**src/rtl/mux2_1_wide_arbiter_pkg.sv**
```systemverilog
// mux2_1_wide_arbiter_pkg: ownership state type and requester count shared by the arbiter
package mux2_1_wide_arbiter_pkg;
   localparam int NUM_REQ = 2;
   typedef enum logic [1:0] {IDLE, OWN0, OWN1} arb_state_t;
endpackage

```
**src/rtl/mux2_1_wide.sv**
```systemverilog
// mux2_1_wide: WIDTH-bit two-input mux, sel picks in[sel]
module mux2_1_wide #(
   parameter int WIDTH = 64
) (
   input  logic [WIDTH-1:0] in [0:1],
   input  logic             sel,
   output logic [WIDTH-1:0] out
);
   assign out = in[sel];
endmodule

```
**src/rtl/mux2_1_wide_arbiter.sv**
```systemverilog
// mux2_1_wide_arbiter: two-requester round-robin arbiter with registered output; ARB_BURST_LOCK_EN keeps ownership until last
module mux2_1_wide_arbiter
   import mux2_1_wide_arbiter_pkg::*;
#(
   parameter int WIDTH = 64
) (
   input  logic               clk,
   input  logic               reset,
   input  logic [NUM_REQ-1:0] req,
   input  logic [WIDTH-1:0]   in [0:NUM_REQ-1],
   input  logic [NUM_REQ-1:0] last,
   output logic [NUM_REQ-1:0] gnt,
   output logic [WIDTH-1:0]   out,
   output logic               out_valid,
   input  logic               out_ready,
   output logic               owner
);
   arb_state_t       r_state;
   logic             r_rr;
   logic             r_owner;
   logic             r_out_valid;
   logic [WIDTH-1:0] r_out;
   logic [WIDTH-1:0] w_mux;
   logic             w_can_load;
   logic             w_xfer;
   logic             w_win;
   logic             w_last;

   mux2_1_wide #(.WIDTH(WIDTH)) u_mux (.in(in), .sel(r_owner), .out(w_mux));

   // a beat moves only for the owner and only when the output slot is free or draining
   always_comb begin
      w_can_load = !r_out_valid || out_ready;
      w_xfer     = (r_state == OWN0 || r_state == OWN1) && req[r_owner] && w_can_load;
      w_win      = &req ? r_rr : req[1];
   end

`ifdef ARB_BURST_LOCK_EN
   assign w_last = last[r_owner];
`else
   assign w_last = last[r_owner] | 1'b1;
`endif

   assign gnt       = {w_xfer & r_owner, w_xfer & ~r_owner};
   assign out       = r_out;
   assign out_valid = r_out_valid;
   assign owner     = r_owner;

   // arbitration, burst ownership and the output register
   always_ff @(posedge clk or posedge reset) begin
      if (reset) begin
         r_state     <= IDLE;
         r_rr        <= 1'b0;
         r_owner     <= 1'b0;
         r_out       <= '0;
         r_out_valid <= 1'b0;
      end else begin
         if (r_state == IDLE && |req) begin
            r_owner <= w_win;
            r_state <= w_win ? OWN1 : OWN0;
         end
         if (w_xfer) begin
            r_out       <= w_mux;
            r_out_valid <= 1'b1;
            if (w_last) begin
               r_state <= IDLE;
               r_rr    <= ~r_owner;
            end
         end else if (out_ready) begin
            r_out_valid <= 1'b0;
         end
      end
   end
endmodule

```
**config.mk**
```make
export PLATFORM = ihp-sg13g2
export DESIGN_NAME = mux2_1_wide_arbiter
export DESIGN_NICKNAME = d
export VERILOG_FILES = /design/src/rtl/mux2_1_wide_arbiter_pkg.sv /design/src/rtl/mux2_1_wide.sv /design/src/rtl/mux2_1_wide_arbiter.sv
export SDC_FILE = /design/constraint.sdc
export NUM_CORES = 1
export LEC_CHECK = 0
export BUFFER_PORTS_ARGS = -buffer_cell sg13g2_buf_4
export CORE_ASPECT_RATIO = 0.9
export CORE_MARGIN = 30
export CORE_UTILIZATION = 48
export DETAILED_ROUTE_END_ITERATION = 8
export HOLD_SLACK_MARGIN = 0.02
export PLACE_DENSITY = 0.83
export SLEW_MARGIN = 40
export SYNTH_ARGS = -nofsm -noshare
export SYNTH_HDL_FRONTEND = slang
export SYNTH_SLANG_ARGS = --single-unit
export TNS_END_PERCENT = 100
```
**constraint.sdc**
```tcl
create_clock -name clk -period 2.42 [get_ports clk]
set_clock_uncertainty 0.15 [all_clocks]
set_input_delay 0.242 -clock clk [delete_from_list [all_inputs] [get_ports clk]]
set_output_delay 0.242 -clock clk [all_outputs]
set_load 0.01 [all_outputs]
```
-- Word level (Yosys, flattened, before mapping)
Cells that the tools add are included.
- word-level logic and storage cells: 35
- input port bits: 135
- flip-flop bits (word level): 69
- output and inout bits: 68
- $lt $le $gt $ge: 2
- reductions and logical operators: 11
- multiplexer cells: 11
- eq/ne operators: 2
- bitwise logic cells: 4
- operators with widths (operator ; number):
    $mux W64 ; 3
    $mux W2 ; 3
    $mux W1 ; 5
    $reduce_bool A2 Y1 ; 2
    $logic_and A1 B1 Y1 ; 3
    $and A1 B1 Y1 ; 2
    $eq A2 B1 Y1 const B ; 1
    $eq A2 B2 Y1 const B ; 1
    $ge A2 B2 Y1 const B ; 1
    $logic_not A2 Y1 ; 1
    $logic_or A1 B1 Y1 ; 2
    $lt A1 B2 Y1 const B ; 1
    $not A1 Y2 ; 1
    $reduce_and A2 Y1 ; 1
    $reduce_or A2 Y1 ; 1
    $logic_not A1 Y1 ; 1
    $not A1 Y1 ; 1

-- Logic depth before layout (Yosys ltp)
Gate-level depths: netlist of the first run.
- word-level depth: 5
- gate-level depth with buffers: 7
- gate-level depth less buffers: 4

-- Modules after synthesis
From an unflattened synthesis of the first run, not the netlist that was laid out.
- cells, all modules: 235
- area, all modules: 6551.8 um2
- modules (own cells, without submodules) (module ; area an instance (um2) ; seq. area each (um2) ; cells each ; times used):
    mux2_1_wide_arbiter ; 5065.8 ; 3380.2 ; 164 ; 1
    mux2_1_wide ; 1486.0 ; 0.0 ; 71 ; 1

-- Worst setup path before layout of the first run
No wires, ideal clock.
- path type: register to output
- from: reg r_state[1]
- to: out gnt[0]
- setup slack: 1202 ps
- cell stages (with the launch flop): 6
- required time: 2028 ps
- buffers on the path: 2
- data arrival time: 826 ps
- cells stage by stage: dfrbpq_1 xor2_1 nand4_1 buf_4 buf_8 nor2_1
- cells in the longest elaborated chain, start to end: 5
- elaborated cells on any way between the ends: 6
- those cells by class: eq/ne (2); bitwise (1); reduce/logical (3)
- RTL lines (element ; line ; source):
    start, declared ; mux2_1_wide_arbiter.sv:18 ; arb_state_t r_state;
    start signal, assigned ; mux2_1_wide_arbiter.sv:60 ; r_state <= w_win ? OWN1 : OWN0;
    $eq A2 B1 Y1 or $eq A2 B2 Y1 (tied branches) ; mux2_1_wide_arbiter.sv:34 ; w_xfer = (r_state == OWN0 || r_state == OWN1) && req[r_owner] && w_can_load;
    $logic_or A1 B1 Y1 * ; mux2_1_wide_arbiter.sv:34 ;
    $logic_and A1 B1 Y1 * (2 in a row) ; mux2_1_wide_arbiter.sv:34 ;
    $and A1 B1 Y1 * ; mux2_1_wide_arbiter.sv:44 ; assign gnt = {w_xfer & r_owner, w_xfer & ~r_owner};
    end, declared ; mux2_1_wide_arbiter.sv:12 ; output logic [NUM_REQ-1:0] gnt,
Every way passes the cells marked *; elsewhere a longest branch is shown, timed or not.

-- Worst setup path after layout of the first run
- from: reg r_state[1]
- to: reg r_out[45] (netlist: out[45])
- cells in the longest elaborated chain, start to end: 4
- elaborated cells on any way between the ends: 5
- those cells by class: eq/ne (2); reduce/logical (3)
- RTL lines (element ; line ; source):
    $eq A2 B1 Y1 or $eq A2 B2 Y1 (tied branches) ; mux2_1_wide_arbiter.sv:34 ;
    $logic_or A1 B1 Y1 * ; mux2_1_wide_arbiter.sv:34 ;
    $logic_and A1 B1 Y1 * (2 in a row) ; mux2_1_wide_arbiter.sv:34 ;
    end signal, assigned ; mux2_1_wide_arbiter.sv:63 ; r_out <= w_mux;
    end, declared ; mux2_1_wide_arbiter.sv:22 ; logic [WIDTH-1:0] r_out;
Marks and branches as above.
A chain may end at the register's enable or synchronous reset.

==> run summary, run 1 <==
tap cells: 0
Fillers: 472
Die H: 172 um
failing checks: max-fanout violations
Pleak: 272 nW
DRC: 0
Post-CTS Setup Repair Bufs: 0
endpoint class of the critical path: flop
post-synthesis mux area share: 0
sequential cell area fraction in the yosys report: 0.510
Finish-stage setup viols: 0
Total GRT Usage: 0.0978
hpwl dp: 17.9 mm
slowest stage delay, CP: 0.47 ns
GP Congestion: 0.637
CP required: 2.48 ns
H-tree levels: 4
Pre-antenna DRT Iters: 4
port buffer count: 200
CTS-repair resized insts: 0
cell area after synthesis: 0.00664 mm2
xor/xnor cell area share of the yosys netlist: 0.00219
PD cells: 558 mW/mm2
DR iter-0 viols: 243
largest net degree at the start of global routing: 17
worst skew pair latency: 0.32 ns
Vias/cell: 5.74
CP max stage cell: nand4_1
ANT cells: 0
row count: 29
synth warn: 1
core area: 0.0135 mm2
FF+latch count, synth: 69
outcome: finished with violations
Worst EP arrival: 2.17 ns
Nets: 875
Multi-input gate area: 0.00269 mm2
WHS: 0.0276 ns
Slew Limit Fails: 0
DR vias: 4296
CTS tree: done
CTS Buffer Depth: 2
most frequent cells in the layout: buf_4 (201), dlygate4sd3_1 (78), dfrbpq_1 (69), o21ai_1 (61), buf_1 (57)
P&R area growth vs syn: 70.1%
post-synth cell types: 20
post-synthesis simple-gate area fraction: 0.202
global-route wire length before repair: 34.0 mm
compound-cell area share of the yosys netlist: 0.201
commonest non-fill, non-tap cell in the layout: buf_4
Hold Path Class: input port to flop
cts bufs inserted: 17
Max-Cap Viols: 0
Starting Density: 0.491
I/O pins: 203
Post-Syn Area per Cell: 15.8 um2
register area: 0.00338 mm2
Setup CP Type: flop to flop
final wirelength: 23.1 mm
Slew HR: 0.806
Detail Route Antenna Nets: 0
total grt overflow: 0
initial antenna violation count: 0
Final period util: 0.874
Reg clk slew, reported paths: 0.03 ns
largest family of logic cells by synthesized area: simple AND/OR/NAND/NOR gates
CP Launch Type: flop
Root Buffer: buf_4
routed length per placed instance: 30.8 um
max-fanout violation count: 1
share of cells above drive strength 1: 0.292
Tmin final: 2.11 ns
Mapped Cells: 421
fmax: 473 MHz
setup tns final: 0 ns
largest fanout on the critical path: 8
RSZ-0062 raised after global routing: no
Worst Path Buf+Inv: 2
total die area: 0.0316 mm2
Worst VDD drop: 10.4 mV
vias in the first global route: 4552
Slew @ Worst Pin: 0.485 ns
final count of hold timing violations: 0
critical path, cell by cell: xor2_1 > nand4_1 > buf_1 > o21ai_1 > a221oi_1 > dlygate4sd3_1
die width: 184 um
crit-path leading delay family: buffers and inverters
clock sinks: 69
Syn Nets: 556
sequential cells by signal (all words and copies together), names as in the netlist:
name       count
owner          1
r_state        2
out_valid      1
out           64
r_rr           1
path summary, 6_finish.rpt:
kind / from / end / cells after the start / slack (ns)
max: r_state[1] / out[45] / 6 / 0.31
min: in[41] / out[41] / 3 / 0.03
max reg2reg: r_state[1] / out[45] / 6 / 0.31
min reg2reg: out[31] / out[31] / 2 / 0.13
max in group asynchronous: reset / out[35] / 4 / 1.51
min in group asynchronous: reset / out[46] / 2 / 0.07
routing by layer:
layer   global-route usage  share of wire  routed length [um]
Metal2               0.235           0.50               11500
Metal3               0.162           0.47               10900
Metal4             0.00158          0.027                 629
Metal5                   0              0                   0
cells by family (layout without fill, tap and decap cells):
kind of cell,after synthesis,after routing
xor+xnor,1,1
simple gates,160,160
compound gates,125,125
buf+inv,66,394
flops,69,69
synth_stat cells:
| library cell | number | area, um2 |
|---|---|---|
| nand2b_1 | 4 | 36.3 |
| buf_2 | 15 | 136 |
| a21oi_1 | 3 | 27.2 |
| a22oi_1 | 37 | 401 |
| and3_1 | 1 | 12.7 |
| buf_4 | 4 | 58.1 |
| xor2_1 | 1 | 14.5 |
| buf_16 | 1 | 45.4 |
| inv_1 | 29 | 158 |
| o21ai_1 | 61 | 553 |
| nor2b_1 | 37 | 336 |
| buf_8 | 3 | 70.8 |
| buf_1 | 14 | 102 |
| nand3_1 | 11 | 99.8 |
| nand2_1 | 47 | 341 |
| dfrbpq_1 | 69 | 3380 |
| or2_1 | 25 | 227 |
| nor2_1 | 26 | 189 |
| nand4_1 | 9 | 98.0 |
| a221oi_1 | 24 | 348 |
cell type report:
type / count / area share
repair buffers: 337 / 0.408
flip-flops and latches: 69 / 0.300
multi-input cells: 286 / 0.238
clock buffers: 17 / 0.0347
inverters: 29 / 0.0140
clock inverters: 11 / 0.00531
worst register-to-register path: cells and delay by family, from the launching register on:
family,cells,stage delay (ns)
buf+inv,2,0.66
flops,1,0.24
simple gates,1,0.47
compound gates,2,0.25
xor+xnor,1,0.23
through the flow:
step | total power, mW | instance area (um2) | instances | worst slack [ns] | utilization
2_1_floorplan | 3.85 | 6640 | 421 | 0.616 | -
3_3_place_gp | 4.82 | 9560 | 643 | 0.810 | 0.707
3_5_place_dp | 4.92 | 9560 | 643 | 0.709 | 0.707
4_1_cts | 6.26 | 11300 | 749 | 0.344 | 0.834
5_1_grt | 6.63 | 11300 | 749 | 0.170 | 0.834
6_report | 6.29 | 11300 | 749 | 0.305 | 0.834
where the power goes:
group          switching, mW  internal (mW)
clock network          0.314          0.510
logic                   1.33           1.55
registers              0.244           2.34
total                   1.89           4.41
what timing repair did:
| action | 4_1_cts | 5_1_grt |
|---|---|---|
| hold buffers | 78 | 0 |
| endpoints found under the setup margin | 0 | 0 |
| endpoints found under the hold margin | 50 | 0 |
(Power assumes the default switching activity.)
==> run 2: changes to the inputs <==
--- a/config.mk
+++ b/config.mk
@@ -8,10 +8,10 @@
 export BUFFER_PORTS_ARGS = -buffer_cell sg13g2_buf_4
 export CORE_ASPECT_RATIO = 0.9
 export CORE_MARGIN = 30
-export CORE_UTILIZATION = 48
+export CORE_UTILIZATION = 43
 export DETAILED_ROUTE_END_ITERATION = 8
 export HOLD_SLACK_MARGIN = 0.02
-export PLACE_DENSITY = 0.83
+export PLACE_DENSITY = 0.78
 export SLEW_MARGIN = 40
 export SYNTH_ARGS = -nofsm -noshare
 export SYNTH_HDL_FRONTEND = slang
==> constraint.sdc (replaced) <==
create_clock -name clk -period 1.9 [get_ports clk]
set_clock_uncertainty 0.15 [all_clocks]
set_input_delay 0.19 -clock clk [delete_from_list [all_inputs] [get_ports clk]]
set_output_delay 0.19 -clock clk [all_outputs]
set_load 0.01 [all_outputs]
==> run summary, run 2 (synthesis results as in run 1) <==
outcome: finished with violations
failing checks: max-fanout violations
Worst VDD drop: 10.4 mV
Slew @ Worst Pin: 0.232 ns
Cell Int Power: 5.47 mW
CP max stage cell: dlygate4sd3_1
slowest stage delay, CP: 0.40 ns
power share of the clock group: 0.133
Finish-stage setup viols: 0
largest net degree at the start of global routing: 17
P&R area growth vs syn: 81.8%
core area: 0.0153 mm2
CTS tree: done
Tmin final: 1.79 ns
routed length per placed instance: 32.3 um
Sequential Power Share: 0.417
Slew Limit Fails: 0
largest fanout on the critical path: 8
fmax: 558 MHz
Reg2Reg Launch Point: owner
DR iter-0 viols: 297
Setup CP Type: input port to flop
Combinational Power Share: 0.450
max-fanout violation count: 1
final count of hold timing violations: 0
max reg flops: 64
share of cells above drive strength 1: 0.285
Final period util: 0.943
clock sinks: 69
Cell Area, Placed: 0.00958 mm2
Max-Cap Viols: 0
endpoint class of the critical path: flop
Net Switching: 2.46 mW
initial antenna violation count: 0
port buffer count: 200
Total GRT Usage: 0.101
Reg clk slew, reported paths: 0.03 ns
DRC: 0
design area: 0.0121 mm2
row count: 31
hpwl dp: 17.9 mm
Metal4 wire length: 631 um
most frequent cells in the layout: buf_4 (203), dlygate4sd3_1 (120), dfrbpq_1 (68), o21ai_1 (61), buf_1 (58)
CP Launch Type: input port
DR vias: 4622
H-tree levels: 4
crit path from: req[0]
die width: 191 um
worst skew pair latency: 0.33 ns
Pre-antenna DRT Iters: 4
wl on Metal2: 13.3 mm
final wirelength: 25.8 mm
global-route wire length before repair: 37.8 mm
Nets: 926
Die H: 178 um
total grt overflow: 0
CP required: 1.95 ns
Hold Path Class: input port to flop
worst hold path startpoint: in[98]
Slew HR: 0.907
vias in the first global route: 4776
Starting Density: 0.434
Detail Route Antenna Nets: 0
Pleak: 348 nW
total die area: 0.0340 mm2
setup tns final: 0 ns
PD cells: 657 mW/mm2
Metal3 WL post-DR: 11.9 mm
Vias/cell: 5.78
commonest non-fill, non-tap cell in the layout: buf_4
switching part of the total: 0.310
critical path, cell by cell: dlygate4sd3_1 > buf_4 > buf_2 > buf_2 > buf_1 > buf_1 > a22oi_1 > dlygate4sd3_1 > o21ai_1
GP Congestion: 0.639
fin cells: 800
cts bufs inserted: 17
Root Buffer: buf_4
Inst Count DP: 645
tap cells: 0
I/O pins: 203
RSZ-0062 raised after global routing: no
CTS Buffer Depth: 2
ANT cells: 0
Worst EP arrival: 1.84 ns
[run 2: cell type report]
cell class	instances	area (um2)
inverters	29	158
fillers	553	3240
repair buffers	388	5390
clock inverters	11	59.9
flip-flops and latches	69	3380
clock buffers	17	392
multi-input cells	286	2690
[run 2: power groups by stage]
stage                     clock network [mW]  registers (mW)  logic [mW]
after floorplan                            0            3.35        1.55
after global placement                     0            3.28        2.88
after detailed placement                   0            3.30        2.99
after CTS                               1.07            3.29        3.43
after global routing                    1.13            3.37        3.86
final                                   1.06            3.31        3.57
[run 2: final timing paths]
kind                                end  slack, ns  depth (start not counted)
worst max-delay path            out[35]       0.11                          9
worst min-delay path            out[34]       0.02                          4
worst max register to register  out[17]       0.13                          7
worst min register to register  out[18]       0.14                          2
max in group asynchronous       out[28]       1.04                          4
min in group asynchronous       out[14]       0.03                          2
[run 2: worst max-delay path, delay by kind of cell]
kind,cells,cell delay (ns)
AO/OA/AOI/OAI,2,0.18
buffers and inverters,7,1.47
[run 2: through the flow]
step	util	total power [mW]	hold slack, ns	worst slack (ns)
2_1_floorplan	-	4.90	0.129	0.148
3_3_place_gp	0.626	6.17	0.127	0.330
3_5_place_dp	0.626	6.29	0.132	0.240
4_1_cts	0.784	7.79	0.0215	0.0158
5_1_grt	0.788	8.36	0.0328	0.0300
6_report	0.788	7.93	0.0168	0.109
[run 2: per-layer routing]
layer	global-route usage	part of all wire
Metal5	0	0.0014
Metal2	0.253	0.51
Metal3	0.161	0.46
Metal4	0.00119	0.024
[run 2: what timing repair did]
item                                    CTS  global route
endpoints found under the setup margin    0            14
hold buffers                            120             0
hold endpoints to repair                 67             0
resized for setup                         0             5
setup buffers                             0             7
==> run 3: changes to the inputs <==
--- a/config.mk
+++ b/config.mk
@@ -6,12 +6,14 @@
 export NUM_CORES = 1
 export LEC_CHECK = 0
 export BUFFER_PORTS_ARGS = -buffer_cell sg13g2_buf_4
+export CELL_PAD_IN_SITES_DETAIL_PLACEMENT = 0
+export CELL_PAD_IN_SITES_GLOBAL_PLACEMENT = 1
 export CORE_ASPECT_RATIO = 0.9
 export CORE_MARGIN = 30
-export CORE_UTILIZATION = 43
+export CORE_UTILIZATION = 32
 export DETAILED_ROUTE_END_ITERATION = 8
 export HOLD_SLACK_MARGIN = 0.02
-export PLACE_DENSITY = 0.78
+export PLACE_DENSITY_LB_ADDON = 0.1
 export SLEW_MARGIN = 40
 export SYNTH_ARGS = -nofsm -noshare
 export SYNTH_HDL_FRONTEND = slang
==> run summary, run 3 (synthesis results as in run 1) <==
failing checks: max-fanout violations
Slew Limit Fails: 0
core area: 0.0206 mm2
P&R area growth vs syn: 84.3%
Tmin final: 1.81 ns
Fillers: 1088
Total GRT Usage: 0.0716
global-route wire length before repair: 33.2 mm
Worst EP arrival: 1.84 ns
CP required: 1.93 ns
Reg clk slew, reported paths: 0.03 ns
Slew HR: 0.856
outcome: finished with violations
worst skew pair latency: 0.29 ns
die width: 212 um
Metal3 Usage GRT: 0.118
endpoint class of the critical path: flop
GR Layer Usage Metal2: 0.174
row count: 36
Detail Route Antenna Nets: 0
Setup CP Type: input port to flop
vias in the first global route: 4557
end-of-flow core utilization: 0.594
hpwl dp: 18.0 mm
Slew @ Worst Pin: 0.360 ns
total die area: 0.0416 mm2
Die H: 197 um
DRC: 0
final wirelength: 22.5 mm
Max-Cap Viols: 0
ANT cells: 0
I/O pins: 203
register area: 0.00338 mm2
Final period util: 0.955
GP Congestion: 0.587
Vias/cell: 5.31
fin cells: 788
fmax: 551 MHz
Nets: 914
Worst VDD drop: 15.6 mV
largest fanout on the critical path: 8
Finish-stage setup viols: 0
Pre-antenna DRT Iters: 4
Hold Path Class: input port to flop
CTS tree: done
Inst Count DP: 649
grt peak-use layer: Metal2
max reg flops: 64
largest net degree at the start of global routing: 17
port buffer count: 200
CTS Buffer Depth: 2
GR Layer Usage Metal4: 0
CP Launch Type: input port
Multi-input gate area: 0.00269 mm2
initial antenna violation count: 0
routed length per placed instance: 28.6 um
total grt overflow: 0
Root Buffer: buf_8
final count of hold timing violations: 0
commonest non-fill, non-tap cell in the layout: buf_4
max-fanout violation count: 1
cts bufs inserted: 17
share of cells above drive strength 1: 0.297
PD cells: 727 mW/mm2
clock sinks: 69
WHS: 0.0390 ns
H-tree levels: 4
Pleak: 650 nW
DR vias: 4181
DR iter-0 viols: 142
tap cells: 0
Starting Density: 0.322
most frequent cells in the layout: buf_4 (201), dlygate4sd3_1 (107), dfrbpq_1 (69), o21ai_1 (61), buf_1 (52)
==> run 3: changes by cell type in the layout (fill, tap and decap cells not counted), sizes merged <==
cell         change
dlygate4sd3     -13
dlygate4sd2      +1
==> run 3: routing by layer <==
metal,vias to the layer above,wire length (um)
Metal2,1876,12000
Metal1,2248,-
Metal3,55,10300
Metal4,2,214
Metal5,-,3
==> run 3: final timing paths <==
check	from	endpoint	slack, ns	cells past startpoint
min	in[86]	out[22]	0.04	4
max reg2reg	r_state[1]	out[58]	0.09	8
min in group asynchronous	reset	out[58]	0.10	2
max	req[1]	out[61]	0.09	10
max in group asynchronous	reset	out[30]	1.06	4
min reg2reg	out[19]	out[19]	0.13	2
==> run 3: repair_timing <==
action	CTS	global route
gates resized for setup	0	11
setup endpoints to repair	0	28
setup buffers	0	4
hold buffers	106	2
hold endpoints to repair	66	2
==> run 3: critical path, stage by stage <==
cell	delay, ns
dlygate4sd3_1	0.37
buf_4	0.11
nand2b_1	0.10
nand3_1	0.12
buf_2	0.15
buf_1	0.12
buf_2	0.13
nand2_1	0.05
nand4_1	0.10
dlygate4sd3_1	0.41
==> run 3: power by group <==
group          switching [mW]  total (mW)  internal (mW)
logic                    1.64        3.81           2.17
clock network           0.523        1.80           1.27
registers               0.296        3.29           2.99
total                    2.46        8.89           6.43
==> run 3: area by class of cell <==
cell class / count / share of cell area
sequential: 69 / 0.276
multi-input combinational: 286 / 0.220
timing repair buffer: 376 / 0.425
clock inverter: 11 / 0.00490
clock buffer: 17 / 0.0613
inverter: 29 / 0.0129
==> run 3: stage by stage <==
step	instance area (um2)	TNS (ns)	setup WS, ns	total power [mW]
finish	12200	0	0.0855	8.89
global route	12200	-0.00109	-0.00109	9.42
CTS	12100	0	0.0286	8.90
detailed placement	9610	0	0.403	6.28
global placement	9610	0	0.423	6.24
floorplan	6640	0	0.148	4.90
